### config.mk
export PLATFORM = asap7
export DESIGN_NAME = draw_arbiter
export DESIGN_NICKNAME = d
export VERILOG_FILES = /design/src/rtl/draw_arb_pkg.sv /design/src/rtl/draw_arbiter_rr_picker.sv /design/src/rtl/draw_arbiter.sv
export SDC_FILE = /design/constraint.sdc
export NUM_CORES = 1
export LEC_CHECK = 0
export BUFFER_PORTS_ARGS = -buffer_cell BUFx2_ASAP7_75t_R
export CORE_UTILIZATION = 57
export CORNER = WC
export CTS_BUF_LIST = BUFx4_ASAP7_75t_R BUFx8_ASAP7_75t_R
export DETAILED_ROUTE_END_ITERATION = 10
export GPL_TIMING_DRIVEN = 0
export PLACE_DENSITY = 0.95
export SLEW_MARGIN = 20
export SYNTH_ARGS = -nofsm -noshare
export SYNTH_HDL_FRONTEND = slang
export SYNTH_SLANG_ARGS = --single-unit
### constraint.sdc
# times in ps, capacitances in fF
create_clock -name clk -period 1210 [get_ports clk]
set_clock_uncertainty 15 [all_clocks]
set_input_delay 60.5 -clock clk [delete_from_list [all_inputs] [get_ports clk]]
set_output_delay 60.5 -clock clk [all_outputs]
set_load 1 [all_outputs]
### src/rtl/draw_arb_pkg.sv
// Shared types and constants for the framebuffer draw arbiter: FSM states,
// screen limits, palette and the widths of the packed per-engine fields.
package draw_arb_pkg;

    typedef enum logic [1:0] {
        ST_IDLE    = 2'd0,
        ST_SETUP   = 2'd1,
        ST_DRAW    = 2'd2,
        ST_RELEASE = 2'd3
    } state_t;

    localparam int SCREEN_X_MAX = 319;
    localparam int SCREEN_Y_MAX = 239;

    localparam int X_W     = 9;
    localparam int Y_W     = 9;
    localparam int COL_W   = 3;
    localparam int VGA_Y_W = 8;
    localparam int WDOG_W  = 13;

    localparam logic [COL_W-1:0] WHITE = 3'b111;
    localparam logic [COL_W-1:0] GREEN = 3'b010;
    localparam logic [COL_W-1:0] RED   = 3'b100;

endpackage

### src/rtl/draw_arbiter_rr_picker.sv
// Round-robin picker: first asserted request at or after ptr, wrapping.
module rr_picker #(
    parameter int  NUM_REQ = 4,
    localparam int ID_W    = $clog2(NUM_REQ)
) (
    input  logic [NUM_REQ-1:0] req,
    input  logic [ID_W-1:0]    ptr,
    output logic [ID_W-1:0]    winner,
    output logic               valid
);

    logic [ID_W-1:0] w_idx;

    // NOTE: every output of a combinational block gets a default before any
    // branch, otherwise a path that skips the assignment infers a latch.
    always_comb begin
        winner = '0;
        valid  = 1'b0;
        w_idx  = '0;
        for (int k = 0; k < NUM_REQ; k++) begin
            w_idx = ID_W'((int'(ptr) + k) % NUM_REQ);
            if (!valid && req[w_idx]) begin
                valid  = 1'b1;
                winner = w_idx;
            end
        end
    end

endmodule

### src/rtl/draw_arbiter.sv
// Shares the single VGA write port among NUM_REQ drawing engines: round-robin
// grant, enable sequencing, registered pixel mux with clipping, and a watchdog.
module draw_arbiter
    import draw_arb_pkg::*;
#(
    parameter int  NUM_REQ        = 4,
    parameter int  TIMEOUT_CYCLES = 4096,
    parameter int  X_MAX          = SCREEN_X_MAX,
    parameter int  Y_MAX          = SCREEN_Y_MAX,
    localparam int ID_W           = $clog2(NUM_REQ)
) (
    input  logic                     clk,
    input  logic                     resetn,
    input  logic [NUM_REQ-1:0]       req,
    input  logic [NUM_REQ-1:0]       done_in,
    input  logic [X_W*NUM_REQ-1:0]   x_in,
    input  logic [Y_W*NUM_REQ-1:0]   y_in,
    input  logic [COL_W*NUM_REQ-1:0] colour_in,
    output logic [NUM_REQ-1:0]       enable,
    output logic [X_W-1:0]           vga_x,
    output logic [VGA_Y_W-1:0]       vga_y,
    output logic [COL_W-1:0]         vga_colour,
    output logic                     vga_plot,
    output logic                     busy,
    output logic [ID_W-1:0]          active_id,
    output logic                     timeout_err
);

    state_t               r_state;
    state_t               w_next_state;
    logic [NUM_REQ-1:0]   r_enable;
    logic [NUM_REQ-1:0]   w_grant_onehot;
    logic [ID_W-1:0]      r_active_id;
    logic [ID_W-1:0]      r_ptr;
    logic [ID_W-1:0]      w_winner;
    logic                 w_valid;
    logic [WDOG_W-1:0]    r_wdog;
    logic [X_W-1:0]       r_vga_x;
    logic [VGA_Y_W-1:0]   r_vga_y;
    logic [COL_W-1:0]     r_vga_colour;
    logic                 r_vga_plot;
    logic                 r_timeout_err;
    logic [X_W-1:0]       w_sel_x;
    logic [Y_W-1:0]       w_sel_y;
    logic [COL_W-1:0]     w_sel_colour;
    logic                 w_sel_done;
    logic                 w_timeout;
    logic                 w_pixel_ok;

    rr_picker #(.NUM_REQ(NUM_REQ)) u_rr_picker (
        .req    (req),
        .ptr    (r_ptr),
        .winner (w_winner),
        .valid  (w_valid)
    );

    always_comb begin
        w_grant_onehot           = '0;
        w_grant_onehot[w_winner] = 1'b1;
    end

    // Mux the granted engine's packed fields; decoded rather than indexed so
    // the select stays width-exact for any NUM_REQ.
    always_comb begin
        w_sel_x      = '0;
        w_sel_y      = '0;
        w_sel_colour = '0;
        w_sel_done   = 1'b0;
        for (int i = 0; i < NUM_REQ; i++) begin
            if (r_active_id == ID_W'(i)) begin
                w_sel_x      = x_in[i*X_W +: X_W];
                w_sel_y      = y_in[i*Y_W +: Y_W];
                w_sel_colour = colour_in[i*COL_W +: COL_W];
                w_sel_done   = done_in[i];
            end
        end
    end

    // Full 9-bit y is compared so rows past the screen clip instead of wrapping.
    assign w_pixel_ok = (w_sel_x <= X_W'(X_MAX)) && (w_sel_y <= Y_W'(Y_MAX));

    always_comb begin
        w_next_state = r_state;
        w_timeout    = 1'b0;
        case (r_state)
            ST_IDLE:    if (w_valid) w_next_state = ST_SETUP;
            ST_SETUP:   w_next_state = ST_DRAW;
            ST_DRAW: begin
                if (w_sel_done) begin
                    w_next_state = ST_RELEASE;
                end else if (r_wdog == WDOG_W'(TIMEOUT_CYCLES - 1)) begin
                    w_timeout    = 1'b1;
                    w_next_state = ST_RELEASE;
                end
            end
            ST_RELEASE: w_next_state = ST_IDLE;
            default:    w_next_state = ST_IDLE;
        endcase
    end

    // NOTE: state registers use non-blocking assignments so every flop samples
    // the pre-edge values regardless of statement order.
    always_ff @(posedge clk) begin
        if (!resetn) r_state <= ST_IDLE;
        else         r_state <= w_next_state;
    end

    // NOTE: reset is synchronous, so it lives inside the clocked branch and
    // the sensitivity list carries only the clock edge.
    always_ff @(posedge clk) begin
        if (!resetn) begin
            r_enable      <= '0;
            r_active_id   <= '0;
            r_ptr         <= '0;
            r_wdog        <= '0;
            r_vga_x       <= '0;
            r_vga_y       <= '0;
            r_vga_colour  <= '0;
            r_vga_plot    <= 1'b0;
            r_timeout_err <= 1'b0;
        end else begin
            r_vga_plot <= 1'b0;
            case (r_state)
                ST_IDLE: begin
                    if (w_valid) begin
                        r_active_id <= w_winner;
                        r_enable    <= w_grant_onehot;
                        r_wdog      <= '0;
                    end
                end
                ST_DRAW: begin
                    r_vga_x      <= w_sel_x;
                    r_vga_y      <= w_sel_y[VGA_Y_W-1:0];
                    r_vga_colour <= w_sel_colour;
                    // The pixel that arrives alongside done (or on the revoke
                    // cycle) is dropped so RELEASE never shows a plot.
                    r_vga_plot   <= !w_sel_done && !w_timeout && w_pixel_ok;
                    r_wdog       <= r_wdog + 1'b1;
                    if (w_next_state == ST_RELEASE) r_enable <= '0;
                    if (w_timeout) r_timeout_err <= 1'b1;
                end
                ST_RELEASE: begin
                    r_ptr <= (r_active_id == ID_W'(NUM_REQ - 1)) ? '0 : r_active_id + 1'b1;
                end
                default: ;
            endcase
        end
    end

    assign enable      = r_enable;
    assign vga_x       = r_vga_x;
    assign vga_y       = r_vga_y;
    assign vga_colour  = r_vga_colour;
    assign vga_plot    = r_vga_plot;
    assign busy        = (r_state != ST_IDLE);
    assign active_id   = r_active_id;
    assign timeout_err = r_timeout_err;

endmodule

### asap7_excerpts/config.mk
# Some lines of asap7/config.mk
# A value set with ?= is a default, which the design's own settings replace.
export DONT_USE_CELLS          = *x1p*_ASAP7* *xp*_ASAP7*
export DONT_USE_CELLS          += SDF* ICG*
export IO_PLACER_H             ?= M4
export IO_PLACER_V             ?= M5
export PLACE_DENSITY ?= 0.60
export MIN_ROUTING_LAYER       ?= M2
export MIN_CLK_ROUTING_LAYER   ?= M4
export MAX_ROUTING_LAYER       ?= M7
### asap7_excerpts/tech.lef
# Some lines of asap7/lef/asap7_tech_1x_201209.lef
LAYER M2
  TYPE ROUTING ;
  DIRECTION HORIZONTAL ;
  WIDTH 0.018 ;
  PITCH 0.045 0.036 ;
END M2
LAYER M3
  TYPE ROUTING ;
  DIRECTION VERTICAL ;
  PITCH 0.036 ;
  WIDTH 0.018 ;
END M3
LAYER M4
  TYPE ROUTING ;
  DIRECTION HORIZONTAL ;
  PITCH 0.048 ;
  WIDTH 0.024 ;
END M4
LAYER M5
  TYPE ROUTING ;
  DIRECTION VERTICAL ;
  PITCH 0.048 ;
  WIDTH 0.024 ;
END M5
LAYER M6
  TYPE ROUTING ;
  DIRECTION HORIZONTAL ;
  PITCH 0.064 ;
  WIDTH 0.032 ;
END M6
LAYER M7
  TYPE ROUTING ;
  DIRECTION VERTICAL ;
  PITCH 0.064 ;
  WIDTH 0.032 ;
  TYPE ROUTING ;
  DIRECTION VERTICAL ;
END M7
# Some lines of asap7/lef/asap7sc7p5t_28_R_1x_220121a.lef
SITE asap7sc7p5t
  CLASS CORE ;
  SIZE 0.054 BY 0.270 ;
END asap7sc7p5t
### asap7_excerpts/setRC.tcl
# Some lines of asap7/setRC.tcl
# kohm/um and fF/um, for estimates until the routed wires are extracted.
set_layer_rc -layer M2 -resistance 4.62311E-02 -capacitance 1.84542E-01
set_layer_rc -layer M3 -resistance 3.63251E-02 -capacitance 1.53955E-01
set_layer_rc -layer M4 -resistance 2.03083E-02 -capacitance 1.89434E-01
set_layer_rc -layer M5 -resistance 1.93005E-02 -capacitance 1.71593E-01
set_layer_rc -layer M6 -resistance 1.18619E-02 -capacitance 1.76146E-01
set_layer_rc -layer M7 -resistance 1.25311E-02 -capacitance 1.47030E-01
set_wire_rc -signal -resistance 3.23151E-02 -capacitance 1.73323E-01
set_wire_rc -clock -resistance 5.13971E-02 -capacitance 1.44549E-01
### asap7_excerpts/cells.lib
/* Excerpt of the cell library that the flow read, with its values unchanged. Cells: for some kinds
   of gate, the type with the most instances after synthesis of run 1. It also covers part of the
   worst setup path after synthesis of run 1. Some of that path's arcs have their delay table, in
   full. The other tables are samples, cut to their first index points. All files have the units and
   conditions of the first. Other cells, attributes and tables are omitted. */
/* asap7/lib/NLDM/asap7sc7p5t_INVBUF_RVT_SS_nldm_220122.lib.gz */
library (asap7sc7p5t_INVBUF_RVT_SS_nldm_211120) {
  delay_model : table_lookup;
  capacitive_load_unit (1,ff);
  leakage_power_unit : "1pW";
  time_unit : "1ps";
  voltage_unit : "1V";
  input_threshold_pct_fall : 50;
  input_threshold_pct_rise : 50;
  nom_temperature : 100;
  nom_voltage : 0.63;
  output_threshold_pct_fall : 50;
  output_threshold_pct_rise : 50;
  slew_lower_threshold_pct_fall : 10;
  slew_lower_threshold_pct_rise : 10;
  slew_upper_threshold_pct_fall : 90;
  slew_upper_threshold_pct_rise : 90;
  operating_conditions (PVT_0P63V_100C) {
    process : 1;
    temperature : 100;
    voltage : 0.63;
  }
  cell (BUFx2_ASAP7_75t_R) {
    area : 0.0729;
    leakage_power () {
      value : 1885.9;
    }
    pin (Y) {
      direction : output;
      function : "A";
      max_capacitance : 92.16;
    }
    pin (A) {
      direction : input;
      capacitance : 0.5065;
    }
  }
  cell (INVx1_ASAP7_75t_R) {
    area : 0.04374;
    leakage_power () {
      value : 707.158;
    }
    pin (Y) {
      direction : output;
      function : "!A";
      max_capacitance : 46.08;
    }
    pin (A) {
      direction : input;
      capacitance : 0.578766;
    }
  }
}
/* asap7/lib/NLDM/asap7sc7p5t_OA_RVT_SS_nldm_211120.lib.gz */
library (asap7sc7p5t_OA_RVT_SS_nldm_211120) {
  cell (OA211x2_ASAP7_75t_R) {
    area : 0.11664;
    leakage_power () {
      value : 2244.72;
    }
    pin (Y) {
      direction : output;
      function : "(A1 * B * C) + (A2 * B * C)";
      max_capacitance : 92.16;
    }
    pin (A1) {
      direction : input;
      capacitance : 0.452518;
    }
    pin (A2) {
      direction : input;
      capacitance : 0.481403;
    }
    pin (B) {
      direction : input;
      capacitance : 0.364942;
    }
    pin (C) {
      direction : input;
      capacitance : 0.375156;
    }
  }
}
/* asap7/lib/NLDM/asap7sc7p5t_SEQ_RVT_SS_nldm_220123.lib */
library (asap7sc7p5t_SEQ_RVT_SS_nldm_220123) {
  power_lut_template (passive_power_template_7x1) {
    variable_1 : input_transition_time;
  }
  cell (DFFHQNx1_ASAP7_75t_R) {
    area : 0.2916;
    leakage_power () {
      value : 3148.24;
    }
    pin (QN) {
      direction : output;
      function : "IQN";
      max_capacitance : 46.08;
    }
    pin (CLK) {
      direction : input;
      capacitance : 0.446638;
      internal_power () {
        when : "(!D * !QN)";
        fall_power (passive_power_template_7x1) {
          index_1 ("5, 10");
          values ( \
            "0.451302, 0.449199" \
          );
        }
      }
    }
    pin (D) {
      direction : input;
      capacitance : 0.524726;
    }
    ff (IQN,IQNN) {
      clocked_on : "CLK";
      next_state : "!D";
    }
  }
}
/* asap7/lib/NLDM/asap7sc7p5t_SIMPLE_RVT_SS_nldm_211120.lib.gz */
library (asap7sc7p5t_SIMPLE_RVT_SS_nldm_211120) {
  lu_table_template (delay_template_7x7_x1) {
    variable_1 : input_net_transition;
    variable_2 : total_output_net_capacitance;
  }
  cell (AND3x1_ASAP7_75t_R) {
    area : 0.08748;
    pin (Y) {
      direction : output;
      function : "(A * B * C)";
      max_capacitance : 46.08;
      timing () {
        related_pin : "C";
        timing_sense : positive_unate;
        timing_type : combinational;
        cell_rise (delay_template_7x7_x1) {
          index_1 ("5, 10, 20, 40, 80, 160, 320");
          index_2 ("0.72, 1.44, 2.88, 5.76, 11.52, 23.04, 46.08");
          values ( \
            "34.1671, 40.0659, 50.325, 69.287, 106.292, 179.949, 327.05", \
            "35.3801, 41.2775, 51.5243, 70.4893, 107.495, 181.143, 328.236", \
            "37.4584, 43.3285, 53.571, 72.5493, 109.565, 183.218, 330.315", \
            "41.2338, 47.1267, 57.3482, 76.3289, 113.352, 187.009, 334.128", \
            "47.3412, 53.3992, 63.8947, 83.0765, 120.132, 193.68, 340.797", \
            "56.6691, 63.0106, 73.7099, 93.0475, 130.483, 204.179, 351.303", \
            "70.0145, 76.8904, 88.2058, 107.824, 145.312, 219.354, 366.719" \
          );
        }
      }
    }
    pin (A) {
      direction : input;
      capacitance : 0.548668;
    }
    pin (B) {
      direction : input;
      capacitance : 0.511133;
    }
    pin (C) {
      direction : input;
      capacitance : 0.510343;
    }
  }
  cell (OR5x1_ASAP7_75t_R) {
    area : 0.11664;
    pin (Y) {
      direction : output;
      function : "(A) + (B) + (C) + (D) + (E)";
      max_capacitance : 46.08;
      timing () {
        related_pin : "E";
        timing_sense : positive_unate;
        timing_type : combinational;
        cell_fall (delay_template_7x7_x1) {
          index_1 ("5, 10, 20, 40, 80, 160, 320");
          index_2 ("0.72, 1.44, 2.88, 5.76, 11.52, 23.04, 46.08");
          values ( \
            "70.6392, 77.7301, 88.9244, 106.953, 137.914, 195.008, 306.718", \
            "71.802, 78.8959, 90.0949, 108.141, 139.049, 196.184, 307.888", \
            "73.7134, 80.7947, 91.9709, 110.042, 140.961, 198.074, 309.776", \
            "76.7967, 83.8743, 95.0801, 113.129, 144.065, 201.161, 312.884", \
            "81.9727, 89.0235, 100.183, 118.266, 149.24, 206.321, 318.036", \
            "88.1221, 95.5176, 107.078, 125.597, 156.849, 214.146, 325.878", \
            "95.083, 102.879, 114.881, 134.086, 166.15, 224.027, 336.241" \
          );
        }
      }
    }
    pin (A) {
      direction : input;
      capacitance : 0.483058;
    }
    pin (B) {
      direction : input;
      capacitance : 0.434739;
    }
    pin (C) {
      direction : input;
      capacitance : 0.433194;
    }
    pin (D) {
      direction : input;
      capacitance : 0.434474;
    }
    pin (E) {
      direction : input;
      capacitance : 0.47167;
    }
  }
}
Word level (Yosys, flattened, before mapping)

Cells that the tools add are included.

Flip-flop bits (word level): 45
Bits of input ports: 94
Output and inout port bits: 29
Logic and storage cells: 101

$add $sub $neg: 5
Magnitude comparators: 8
Equal/unequal tests: 10
Mux-type cells: 47
Reductions and logical operators: 21

Operators by type and width:

| operator                                                               | number |
|---|---|
| 9-bit 2-to-1 mux                                                       | 8 |
| 13-bit one-hot mux with 2 select lines                                 | 1 |
| 1-bit 2-to-1 mux                                                       | 16 |
| 2-bit 2-to-1 mux                                                       | 8 |
| 2-bit by 3-bit < comparator with 1-bit output (second input constant)  | 5 |
| 13-bit by 1-bit adder with 13-bit output (second input constant)       | 1 |
| 13-bit by 12-bit == test with 1-bit output (second input constant)     | 1 |
| 13-bit 2-to-1 mux                                                      | 1 |
| 3-bit 2-to-1 mux                                                       | 4 |
| 2-bit == test (second input constant)                                  | 5 |
| 9-bit by 8-bit <= comparator with 1-bit output (second input constant) | 1 |
| 9-bit <= comparator (second input constant)                            | 1 |
| 1-bit binary-select mux with 2-bit select                              | 4 |
| 4-bit 2-to-1 mux                                                       | 2 |
| 2-bit one-hot mux with 4 select lines                                  | 1 |
| 4-bit one-hot mux with 2 select lines                                  | 1 |
| 2-bit AND reduction                                                    | 4 |
| 1-bit logical AND                                                      | 7 |
| 1-bit zero test                                                        | 5 |
| 2-bit by 1-bit adder with 2-bit output (second input constant)         | 2 |
| 2-bit adder (second input constant)                                    | 2 |
| 2-bit by 1-bit == test with 1-bit output (second input constant)       | 2 |
| 2-bit zero test                                                        | 2 |
| 2-bit nonzero test                                                     | 2 |
| other kinds (5)                                                        | 5 |

Depth between registers and ports, before layout

Gate-level depths: netlist of run 1.

Depth after elaboration: 18
Mapped depth: 8
Depth with buffers taken out: 5

Modules after synthesis

From an unflattened synthesis of run 1, not the netlist that was laid out.

Cells, all modules: 399
Area total of the unflattened synthesis: 44.338 µm²

By module, submodules not included:

| module       | times used | cells each | area each (µm²) | sequential area each (µm²) |
|---|---|---|---|---|
| draw_arbiter | 1          | 386        | 43.142          | 13.122 |
| rr_picker    | 1          | 13         | 1.196           | 0.000 |

Worst setup path after synthesis of run 1

OpenSTA, ideal clock, no wires.

Path kind: register to register
From: reg r_wdog[0]
To: reg r_wdog[10]
Setup time: 29.9 ps
Arrival: 425.0 ps
Required time: 1165.1 ps
Slack: 740.0 ps
Stages on the path, launching flop included: 6
Buffers on the path: 0
Period minus slack after synthesis: 470.0 ps
Path through: DFFHQNx1 > OR4x1 > OR5x1 > OR4x2 > XOR2x2 > AND3x1

Word-level cells in the longest chain between the ends: 2

RTL lines:

| element                                  | line                | RTL |
|---|---|---|
| start, declared                          | draw_arbiter.sv:37  | `logic [WDOG_W-1:0] r_wdog;` |
| start signal, assigned                   | draw_arbiter.sv:138 | `r_wdog <= r_wdog + 1'b1;` |
| 13-bit by 1-bit adder with 13-bit output | draw_arbiter.sv:138 |  |
| 13-bit one-hot mux with 2 select lines   | draw_arbiter.sv:123 | `case (r_state)` |

No other way between the ends.
A chain may end at the register's enable or synchronous reset.

Worst setup path in the final report of run 1

Ends and elaborated chain as after synthesis.

The excerpt's cells in the synthesized netlist of run 1

Cells by type:

| cell                          | number | total area (µm²) |
|---|---|---|
| INVx1                         | 61     | 2.668 |
| OA211x2                       | 50     | 5.832 |
| BUFx2                         | 48     | 3.499 |
| DFFHQNx1                      | 45     | 13.122 |
| OR5x1                         | 6      | 0.700 |
| AND3x1                        | 6      | 0.525 |
| types not in the excerpt (27) | 177    | 17.977 |
| total                         | 393    | 44.323 |

Worst setup path after synthesis of run 1, arc by arc

OpenSTA, ideal clock, no wires.

Path kind: register to register
Clock arrival at the launching flip-flop: 0.0 ps

Arcs:

| cell     | timing arc | edges        | input slew (ps) | fanout | load capacitance (fF) | arc delay (ps) |
|---|---|---|---|---|---|---|
| DFFHQNx1 | CLK -> QN  | rise -> fall | 0.0             | 5      | 2.64                  | 86.3 |
| OR4x1    | A -> Y     | fall -> fall | 52.5            | 6      | 3.09                  | 78.1 |
| OR5x1    | E -> Y     | fall -> fall | 46.4            | 6      | 3.39                  | 99.1 |
| OR4x2    | D -> Y     | fall -> fall | 54.0            | 1      | 0.89                  | 75.8 |
| XOR2x2   | B -> Y     | fall -> rise | 24.9            | 1      | 0.51                  | 51.1 |
| AND3x1   | C -> Y     | rise -> rise | 14.2            | 1      | 0.52                  | 34.7 |

Arrival: 425.0 ps
Required time: 1165.1 ps
Slack: 740.0 ps

==> results of run 1 <==
-- layer usage --
metal	up-vias	track usage, %	part of all wire, %
M3	329	23.7	47
M2	2062	22.3	30
M6	0	0	0
M1	1597	-	-
M4	80	6.88	16
M7	-	0	0
M5	0	4.00	6.9
-- worst max-delay path by stage --
stage / start / end / slack (ps) / depth (start not counted)
floorplan: r_wdog[0] / r_wdog[10] / 740 / 5
global placement: r_wdog[0] / r_wdog[10] / 723 / 5
detailed placement: r_wdog[0] / r_wdog[10] / 722 / 5
CTS: r_wdog[0] / r_wdog[10] / 719 / 5
global route: r_wdog[0] / r_wdog[10] / 704 / 5
finish: r_wdog[0] / r_wdog[10] / 714 / 5
-- cell families (layout without fill, tap and decap cells) --
kind of cell / after synthesis / count (layout) / share of synthesized area (%)
simple gates: 103 / 103 / 22.0
flops: 45 / 45 / 29.6
buf+inv: 116 / 244 / 15.7
compound gates: 127 / 127 / 32.0
xor+xnor: 2 / 2 / 0.724
-- report_power, final --
group	leakage (nW)	total [mW]	switching, mW	internal (mW)
Clock	8.96	0.0166	0.0106	0.00606
Combinational	572	0.0531	0.0252	0.0274
Sequential	118	0.0424	0.00152	0.0408
-- synth_stat cells --
master     n  area share [%]
INVx1     61             6.0
OA211x2   50              13
BUFx2     48             7.9
DFFHQNx1  45              30
AO21x1    40             7.9
NAND2x1   30             5.9
AND2x2    22             4.3
OAI21x1   15             3.9
AO221x1   10             3.3
AND4x1     8             1.8
OR3x1      8             1.6
OR2x2      7             1.4
AND3x1     6             1.2
OR5x1      6             1.6
OA21x2     5             1.2
OR4x1      5             1.2
OR4x2      4             1.1
BUFx5      3            0.79
AOI211x1   2            0.79
BUFx3      2            0.39
NOR2x1     2            0.39
NOR3x1     2            0.72
XOR2x2     2            0.72
AND4x2     1            0.26
AND5x1     1            0.26
AO211x2    1            0.53
AO22x1     1            0.30
AO32x1     1            0.26
BUFx4      1            0.23
BUFx6f     1            0.33
NAND3x1    1            0.36
OA22x2     1            0.33
OAI22x1    1            0.33
-- cell type report --
class	count	area share, %
clock inverters	1	0.105
multi-input cells	232	43.6
clock buffers	5	0.917
repair buffers	122	16.0
flip-flops and latches	45	23.6
plain buffers	55	7.68
inverters	61	4.79
well taps	64	3.35
-- critical path: stages, from the launching register on --
cell	delay (ps)
DFFHQNx1	103
OR4x1	84
OR5x1	106
OR4x2	79
XOR2x2	51
AND3x1	37
-- state kept, by name, summed over array words and instances, names as in the netlist --
name and flops:
r_wdog 13, r_state 2, vga_y 8, active_id 2, vga_colour 3, vga_plot 1, timeout_err 1, vga_x 9
r_ptr 2, enable 4
-- cell usage in the layout (no fill, tap or decap) --
cell type / instances
OA211x2: 50
AO221x1: 10
NAND3x1: 1
AO22x1: 1
AND5x1: 1
NAND2x1: 30
AND4x1: 8
BUFx4: 6
BUFx5: 3
NOR2x1: 2
AND3x1: 6
OR4x1: 5
AO32x1: 1
BUFx6f: 1
AO21x1: 40
XOR2x2: 2
INVx1: 61
OR2x2: 7
DFFHQNx1: 45
OR4x2: 4
OA22x2: 1
OR3x1: 8
BUFx2: 170
OR5x1: 6
OAI22x1: 1
AO211x2: 1
INVx2: 1
AOI211x1: 2
BUFx3: 2
NOR3x1: 2
AND2x2: 22
OAI21x1: 15
OA21x2: 5
AND4x2: 1
==> results.toml, run 1 <==
[clock_network]
htree_num_levels = 2
cts_buffers = 5
insertion_delay_ps = 82
cts_tree = "done"
clockBufferDepth = 2
postCtsHoldBufs = 0
clkTransAtPathRegs_ps = 37
cts.sinks = 45
cts_setup_buffers = 0
cts_root_buffer = "BUFx4"
cts_resized = 0

[status]
outcome = "complete, no violations"

[critical_path]
setup.worst_path.class = "reg -> reg"
reg2regPathDepth = 5
arrival_ps = 543
path_max_fanout = 6
reg2reg_to = "r_wdog[10]"
r2r_slack_ps = 714
reg2reg_from = "r_wdog[0]"
cp-start-kind = "flip-flop"
end_kind = "flip-flop"
cp.required_ps = 1257

[synth]
synth_area_um2 = 44.3
ys_ff_latch = 45
synth_cell_types = 33
syn_area_per_cell_um2 = 0.113
synthCells = 393
yosysWarningCount = 1
yosysSeqAreaShare_pct = 29.6
synth_nets = 487

[sta]
fmax_mhz = 2020
fin_crit_ps = 496
setup_viol = 0
rsz0062_at_grt = "no"
finalHoldViolCount = 0
fin_crit_sh_pct = 41.0
fin_ws_ps = 714
max-slew-margin-rel_pct = 64.5
slew_violations = 0
worstMarginPinSlew_ps = 114
hold_ws_ps = 4.88
tns_ps = 0

[placement]
dp_hpwl_um = 914
place_congestion = 0.575
dpl-instance-area_um2 = 55.1
dp.cells = 579
dp_slack_ps = 722
port_buffers = 122

[finish]
fillers = 388
seqCellArea_um2 = 13.1
multi_input_area_um2 = 24.3
finalNonFillerCells = 585
final_area_um2 = 55.7
final_util_pct = 73.6
drive_gt1_share_pct = 53.0
diodes = 0
fin_nets = 616
area_delta_synth_final_pct = 25.6

[detailed_routing]
wl_m2_um = 331
m4_length_um = 174
first_pass_iters = 4
vias_per_cell = 6.95
finalWirelength_mm = 1.11
vias = 4068
route.m3.wl_um = 525
drtAntennaViolNets = 0
drt_iter0_markers = 102
route.detailed.drc = 0
wl_per_cell_um = 1.89

[global_routing]
grt_max_degree = 13
grt_use_total_pct = 11.7
grt_pass1_vias = 3998
grt_pass1_wl_mm = 1.71
overflow = 0

[power_and_ir_drop]
powerDensity_nw_per_um2 = 2020
power_mw = 0.112
vdd_drop_max_mv = 0.634
leakage_nw = 699

[min_path]
min_path_type = "in -> reg"
hold_end = "vga_x[6]"
min_path_cells = 3
min_from = "resetn"

[floorplan]
rows = 32
die_h_um = 10.8
die_w_um = 10.8
start_util_pct = 58.6
core_area_um2 = 75.6
fp.dieArea_um2 = 117
ios = 123

[run]
maxCapViolCount = 0
Note: power is estimated with default switching activity, not from simulation.
==> run 2, diff against run 1 <==
- CORE_UTILIZATION: 57 -> 48
- PLACE_DENSITY: 0.95 -> 0.88
- clock period: 1210 -> 450 ps (I/O delays scaled with it)
==> run 2 against run 1 <==
Critical path depth up 2. Clock power grew to 3.4 times the previous value. Count of clock-buffer cells in the layout rose by 2. Worst hold slack lost 3.4 ps. Sequential power rose to 2.7 times the previous value. Register-to-register slack got worse by 710 ps. Routed wire length up 2.2%. Highest routed layer unchanged. Combinational power rose to 2.7 times the previous value. Sequential share of layout area fell by 0.57 points. Design area is 2.5% higher. Non-clock buffer count grew 10.
==> results.toml, run 2 (same netlist as run 1, synthesis figures left out) <==
[critical_path]
critPathTopFamily = "simple AND/OR/NAND/NOR gates"
cp.depth = 7
reg2reg_from = "r_state[1]"
cp-start-kind = "flip-flop"
crit_chain = "BUFx4 -> INVx1 -> OAI21x1 -> BUFx3 -> OR5x1 -> NAND2x1 -> AND4x2"
cp.required_ps = 500
crit_start = "r_state[1]"
worst-path-buf-inv = 3
reg2regPathDepth = 7
max_stage_delay_ps = 79
path_max_fanout = 10
end_kind = "flip-flop"
slowest_stage = "OR5x1"
setup.worst_path.class = "reg -> reg"
arrival_ps = 497

[min_path]
min_path_type = "in -> reg"
min_path_cells = 4
min_from = "req[3]"

[global_routing]
overflow = 0
grt_max_degree = 14
grt_pass1_wl_mm = 1.77
grt_use_total_pct = 9.99
grt_pass1_vias = 3961

[clock_network]
clkTransAtPathRegs_ps = 39
clockBufferDepth = 2
cts.sinks = 45
htree_num_levels = 2
cts_tree = "done"
cts_buffers = 5
insertion_delay_ps = 82
cts_root_buffer = "BUFx4"

[detailed_routing]
route.detailed.drc = 0
vias_per_cell = 6.72
first_pass_iters = 4
finalWirelength_mm = 1.13
wl_per_cell_um = 1.88
vias = 4055
drtAntennaViolNets = 0
drt_iter0_markers = 118

[sta]
hold_ws_ps = 1.49
fmax_mhz = 2240
fin_crit_ps = 447
finalHoldViolCount = 0
slew_violations = 0
setup_viol = 0
fin_crit_sh_pct = 99.3
worstMarginPinSlew_ps = 116
max-slew-margin-rel_pct = 63.9
fin_ws_ps = 3.37
tns_ps = 0
rsz0062_at_grt = "no"

[finish]
final_area_um2 = 57.0
largest_register_ffs = 13
area_delta_synth_final_pct = 28.7
top_register = "r_wdog"
finalNonFillerCells = 603
final_common_cell = "BUFx2"
seqCellArea_um2 = 13.1
final_cell_mix = "BUFx2 (176), INVx1 (61), OA211x2 (50)"
drive_gt1_share_pct = 54.2
fillers = 512
final_util_pct = 63.1
diodes = 0
multi_input_area_um2 = 24.3
fin_nets = 626

[run]
maxCapViolCount = 0

[floorplan]
rows = 35
start_util_pct = 49.1
die_h_um = 11.6
die_w_um = 11.6
core_area_um2 = 90.3
ios = 123
fp.dieArea_um2 = 135

[placement]
dp_hpwl_um = 906
port_buffers = 122
place_congestion = 0.588
dpl-instance-area_um2 = 55.3
dp_slack_ps = -30.6
dp.cells = 585

[power_and_ir_drop]
powerDensity_nw_per_um2 = 5530
vdd_drop_max_mv = 2.04
leakage_nw = 722
power_mw = 0.315

[status]
outcome = "complete, no violations"
run 2: routing by layer:
layer	GRT usage, %	vias up	routed length (µm)
M7	0	-	0
M6	0	0	0
M5	2.97	0	60
M4	5.41	66	173
M3	19.6	363	520
M2	20.9	2007	377
M1	-	1619	-
run 2: cell type report:
type | count | share of cell area [%]
multi-input combinational | 232 | 42.6
sequential | 45 | 23.0
timing repair buffer | 132 | 16.9
buffer | 55 | 7.57
inverter | 61 | 4.68
tap | 70 | 3.58
clock buffer | 7 | 1.51
clock inverter | 1 | 0.102
run 2: what timing repair did:
action	4_1_cts	5_1_grt
setup buffers	5	2
endpoints found under the setup margin	9	8
hold buffers	3	0
pin swaps	2	2
resized for setup	1	3
endpoints found under the hold margin	3	0
run 2: worst paths after layout:
path                              endpoint  slack [ps]
worst min-delay path             enable[2]           1
worst max-delay path            r_wdog[11]           3
worst max register to register  r_wdog[11]           3
worst min register to register    vga_x[7]          87
run 2: where the power goes:
part | leakage (nW) | switching (mW) | internal (mW) | total (mW)
registers | 118 | 0.00358 | 0.110 | 0.113
clock network | 15.6 | 0.0291 | 0.0279 | 0.0570
logic | 588 | 0.0691 | 0.0753 | 0.145
run 2: worst register-to-register path: cells and delay by family (launching register included):
kind	cells	stage delay, ps
simple gates	3	155
buf+inv	3	146
compound gates	1	36
flops	1	78
==> run 3, diff against run 2 <==
- MAX_ROUTING_LAYER: not set -> M5
==> run 3 against run 2 <==
Design area is the same. Power about the same. Combinational power is essentially flat. Count of clock-buffer cells in the layout is the same. Core utilization stayed put. Largest power group unchanged. Clock power about the same. Sequential cell count did not move. Critical path type unchanged. Largest cell class unchanged. Critical path depth did not move. Sequential share of layout area unchanged. Worst setup slack improved by 2.0 ps.
==> results.toml, run 3 (same netlist as run 1, synthesis figures left out) <==
[critical_path]
cp-start-kind = "flip-flop"
reg2reg_from = "r_state[1]"
crit_start = "r_state[1]"
path_max_fanout = 10
end_kind = "flip-flop"
endpoint = "r_wdog[11]"
r2r_slack_ps = 5
setup.worst_path.class = "reg -> reg"
reg2regPathDepth = 7
reg2reg_to = "r_wdog[11]"
cp.required_ps = 500
arrival_ps = 495

[floorplan]
die_w_um = 11.6
fp.dieArea_um2 = 135
rows = 35
start_util_pct = 49.1
ios = 123
core_area_um2 = 90.3
die_h_um = 11.6

[finish]
final_cell_mix = "BUFx2 (176), INVx1 (61), OA211x2 (50)"
final_common_cell = "BUFx2"
largest_register_ffs = 13
fin_nets = 626
fillers = 512
drive_gt1_share_pct = 54.2
diodes = 0
top_register = "r_wdog"
final_util_pct = 63.1
area_delta_synth_final_pct = 28.7

[status]
outcome = "complete, no violations"

[run]
maxCapViolCount = 0

[sta]
fin_ws_ps = 5.33
rsz0062_at_grt = "no"
fin_crit_sh_pct = 98.8
slew_violations = 0
finalHoldViolCount = 0
fmax_mhz = 2250
setup_viol = 0
max-slew-margin-rel_pct = 64.3
fin_crit_ps = 445
worstMarginPinSlew_ps = 114

[global_routing]
grt_pass1_wl_mm = 1.77
grt_pass1_vias = 3979
grt_max_degree = 14
grt_use_total_pct = 13.0
overflow = 0

[clock_network]
clkTransAtPathRegs_ps = 38
cts.sinks = 45
cts_buffers = 5
insertion_delay_ps = 81
cts_root_buffer = "BUFx4"
cts_tree = "done"
clockBufferDepth = 2
htree_num_levels = 2

[detailed_routing]
vias_per_cell = 6.76
route.detailed.drc = 0
drt_iter0_markers = 133
first_pass_iters = 4
wl_per_cell_um = 1.87
vias = 4078
drtAntennaViolNets = 0
finalWirelength_mm = 1.13

[power_and_ir_drop]
leakage_nw = 722
powerDensity_nw_per_um2 = 5530
vdd_drop_max_mv = 2.03

[placement]
port_buffers = 122
place_congestion = 0.657
dp_slack_ps = -30.7
dp_hpwl_um = 906

[min_path]
min_path_cells = 4
min_path_type = "in -> reg"
[run 3: cell counts in the layout (fill, tap and decap cells not counted)]
No cell type changed its count.
[run 3: worst max-delay path, stage by stage (launching register included)]
cell and delay (ps):
DFFHQNx1 78, BUFx4 53, INVx1 43, OAI21x1 35
BUFx3 48, OR5x1 79, NAND2x1 21, AND4x2 54
[run 3: area by class of cell]
cell class | count | area (µm²) | share of cell area [%]
Clock buffer | 7 | 0.860 | 1.51
Buffer | 55 | 4.32 | 7.57
Tap cell | 70 | 2.04 | 3.58
Clock inverter | 1 | 0.0583 | 0.102
Timing Repair Buffer | 132 | 9.64 | 16.9
Sequential cell | 45 | 13.1 | 23.0
Inverter | 61 | 2.67 | 4.68
Multi-Input combinational cell | 232 | 24.3 | 42.6
[run 3: where the power goes]
part	switching [mW]	total, mW	leakage (nW)	internal (mW)
clock network	0.0291	0.0569	15.6	0.0279
logic	0.0690	0.145	588	0.0753
registers	0.00359	0.113	118	0.110
total	0.102	0.315	722	0.213
[run 3: stage by stage]
stage / setup TNS, ps / std cells / cell area [µm²] / power, mW / hold WS [ps]
after global placement: -105 / 585 / 55.3 / 0.257 / 58.6
final: 0 / 603 / 57.0 / 0.315 / 2.03
after global routing: 0 / 603 / 57.0 / 0.325 / 3.04
after floorplan: -8.92 / 393 / 44.3 / 0.224 / 22.5
after CTS: -2.22 / 601 / 56.8 / 0.314 / 1.23
after detailed placement: -141 / 585 / 55.3 / 0.259 / 59.0
[run 3: layer usage]
metal | global-route usage (%) | vias up | wire length, µm
M1 | - | 1619 | -
M2 | 21.6 | 2060 | 394
M3 | 19.4 | 331 | 514
M4 | 4.73 | 68 | 153
M5 | 3.18 | 0 | 66
M6 | - | 0 | 0
M7 | - | - | 0
[run 3: how the worst min path moves through the flow]
stage	slack (ps)	endpoint	start
detailed placement	59	vga_x[6]	resetn
global placement	59	vga_x[6]	resetn
CTS	1	enable[2]	req[3]
floorplan	22	vga_x[6]	resetn
global route	3	enable[2]	req[3]
finish	2	enable[2]	req[3]
[run 3: what timing repair did]
action / 4_1_cts / 5_1_grt
hold buffers: 3 / 0
hold endpoints to repair: 3 / 0
setup buffers: 5 / 2
setup endpoints to repair: 9 / 8
pin swaps: 2 / 2
gates resized for setup: 1 / 3
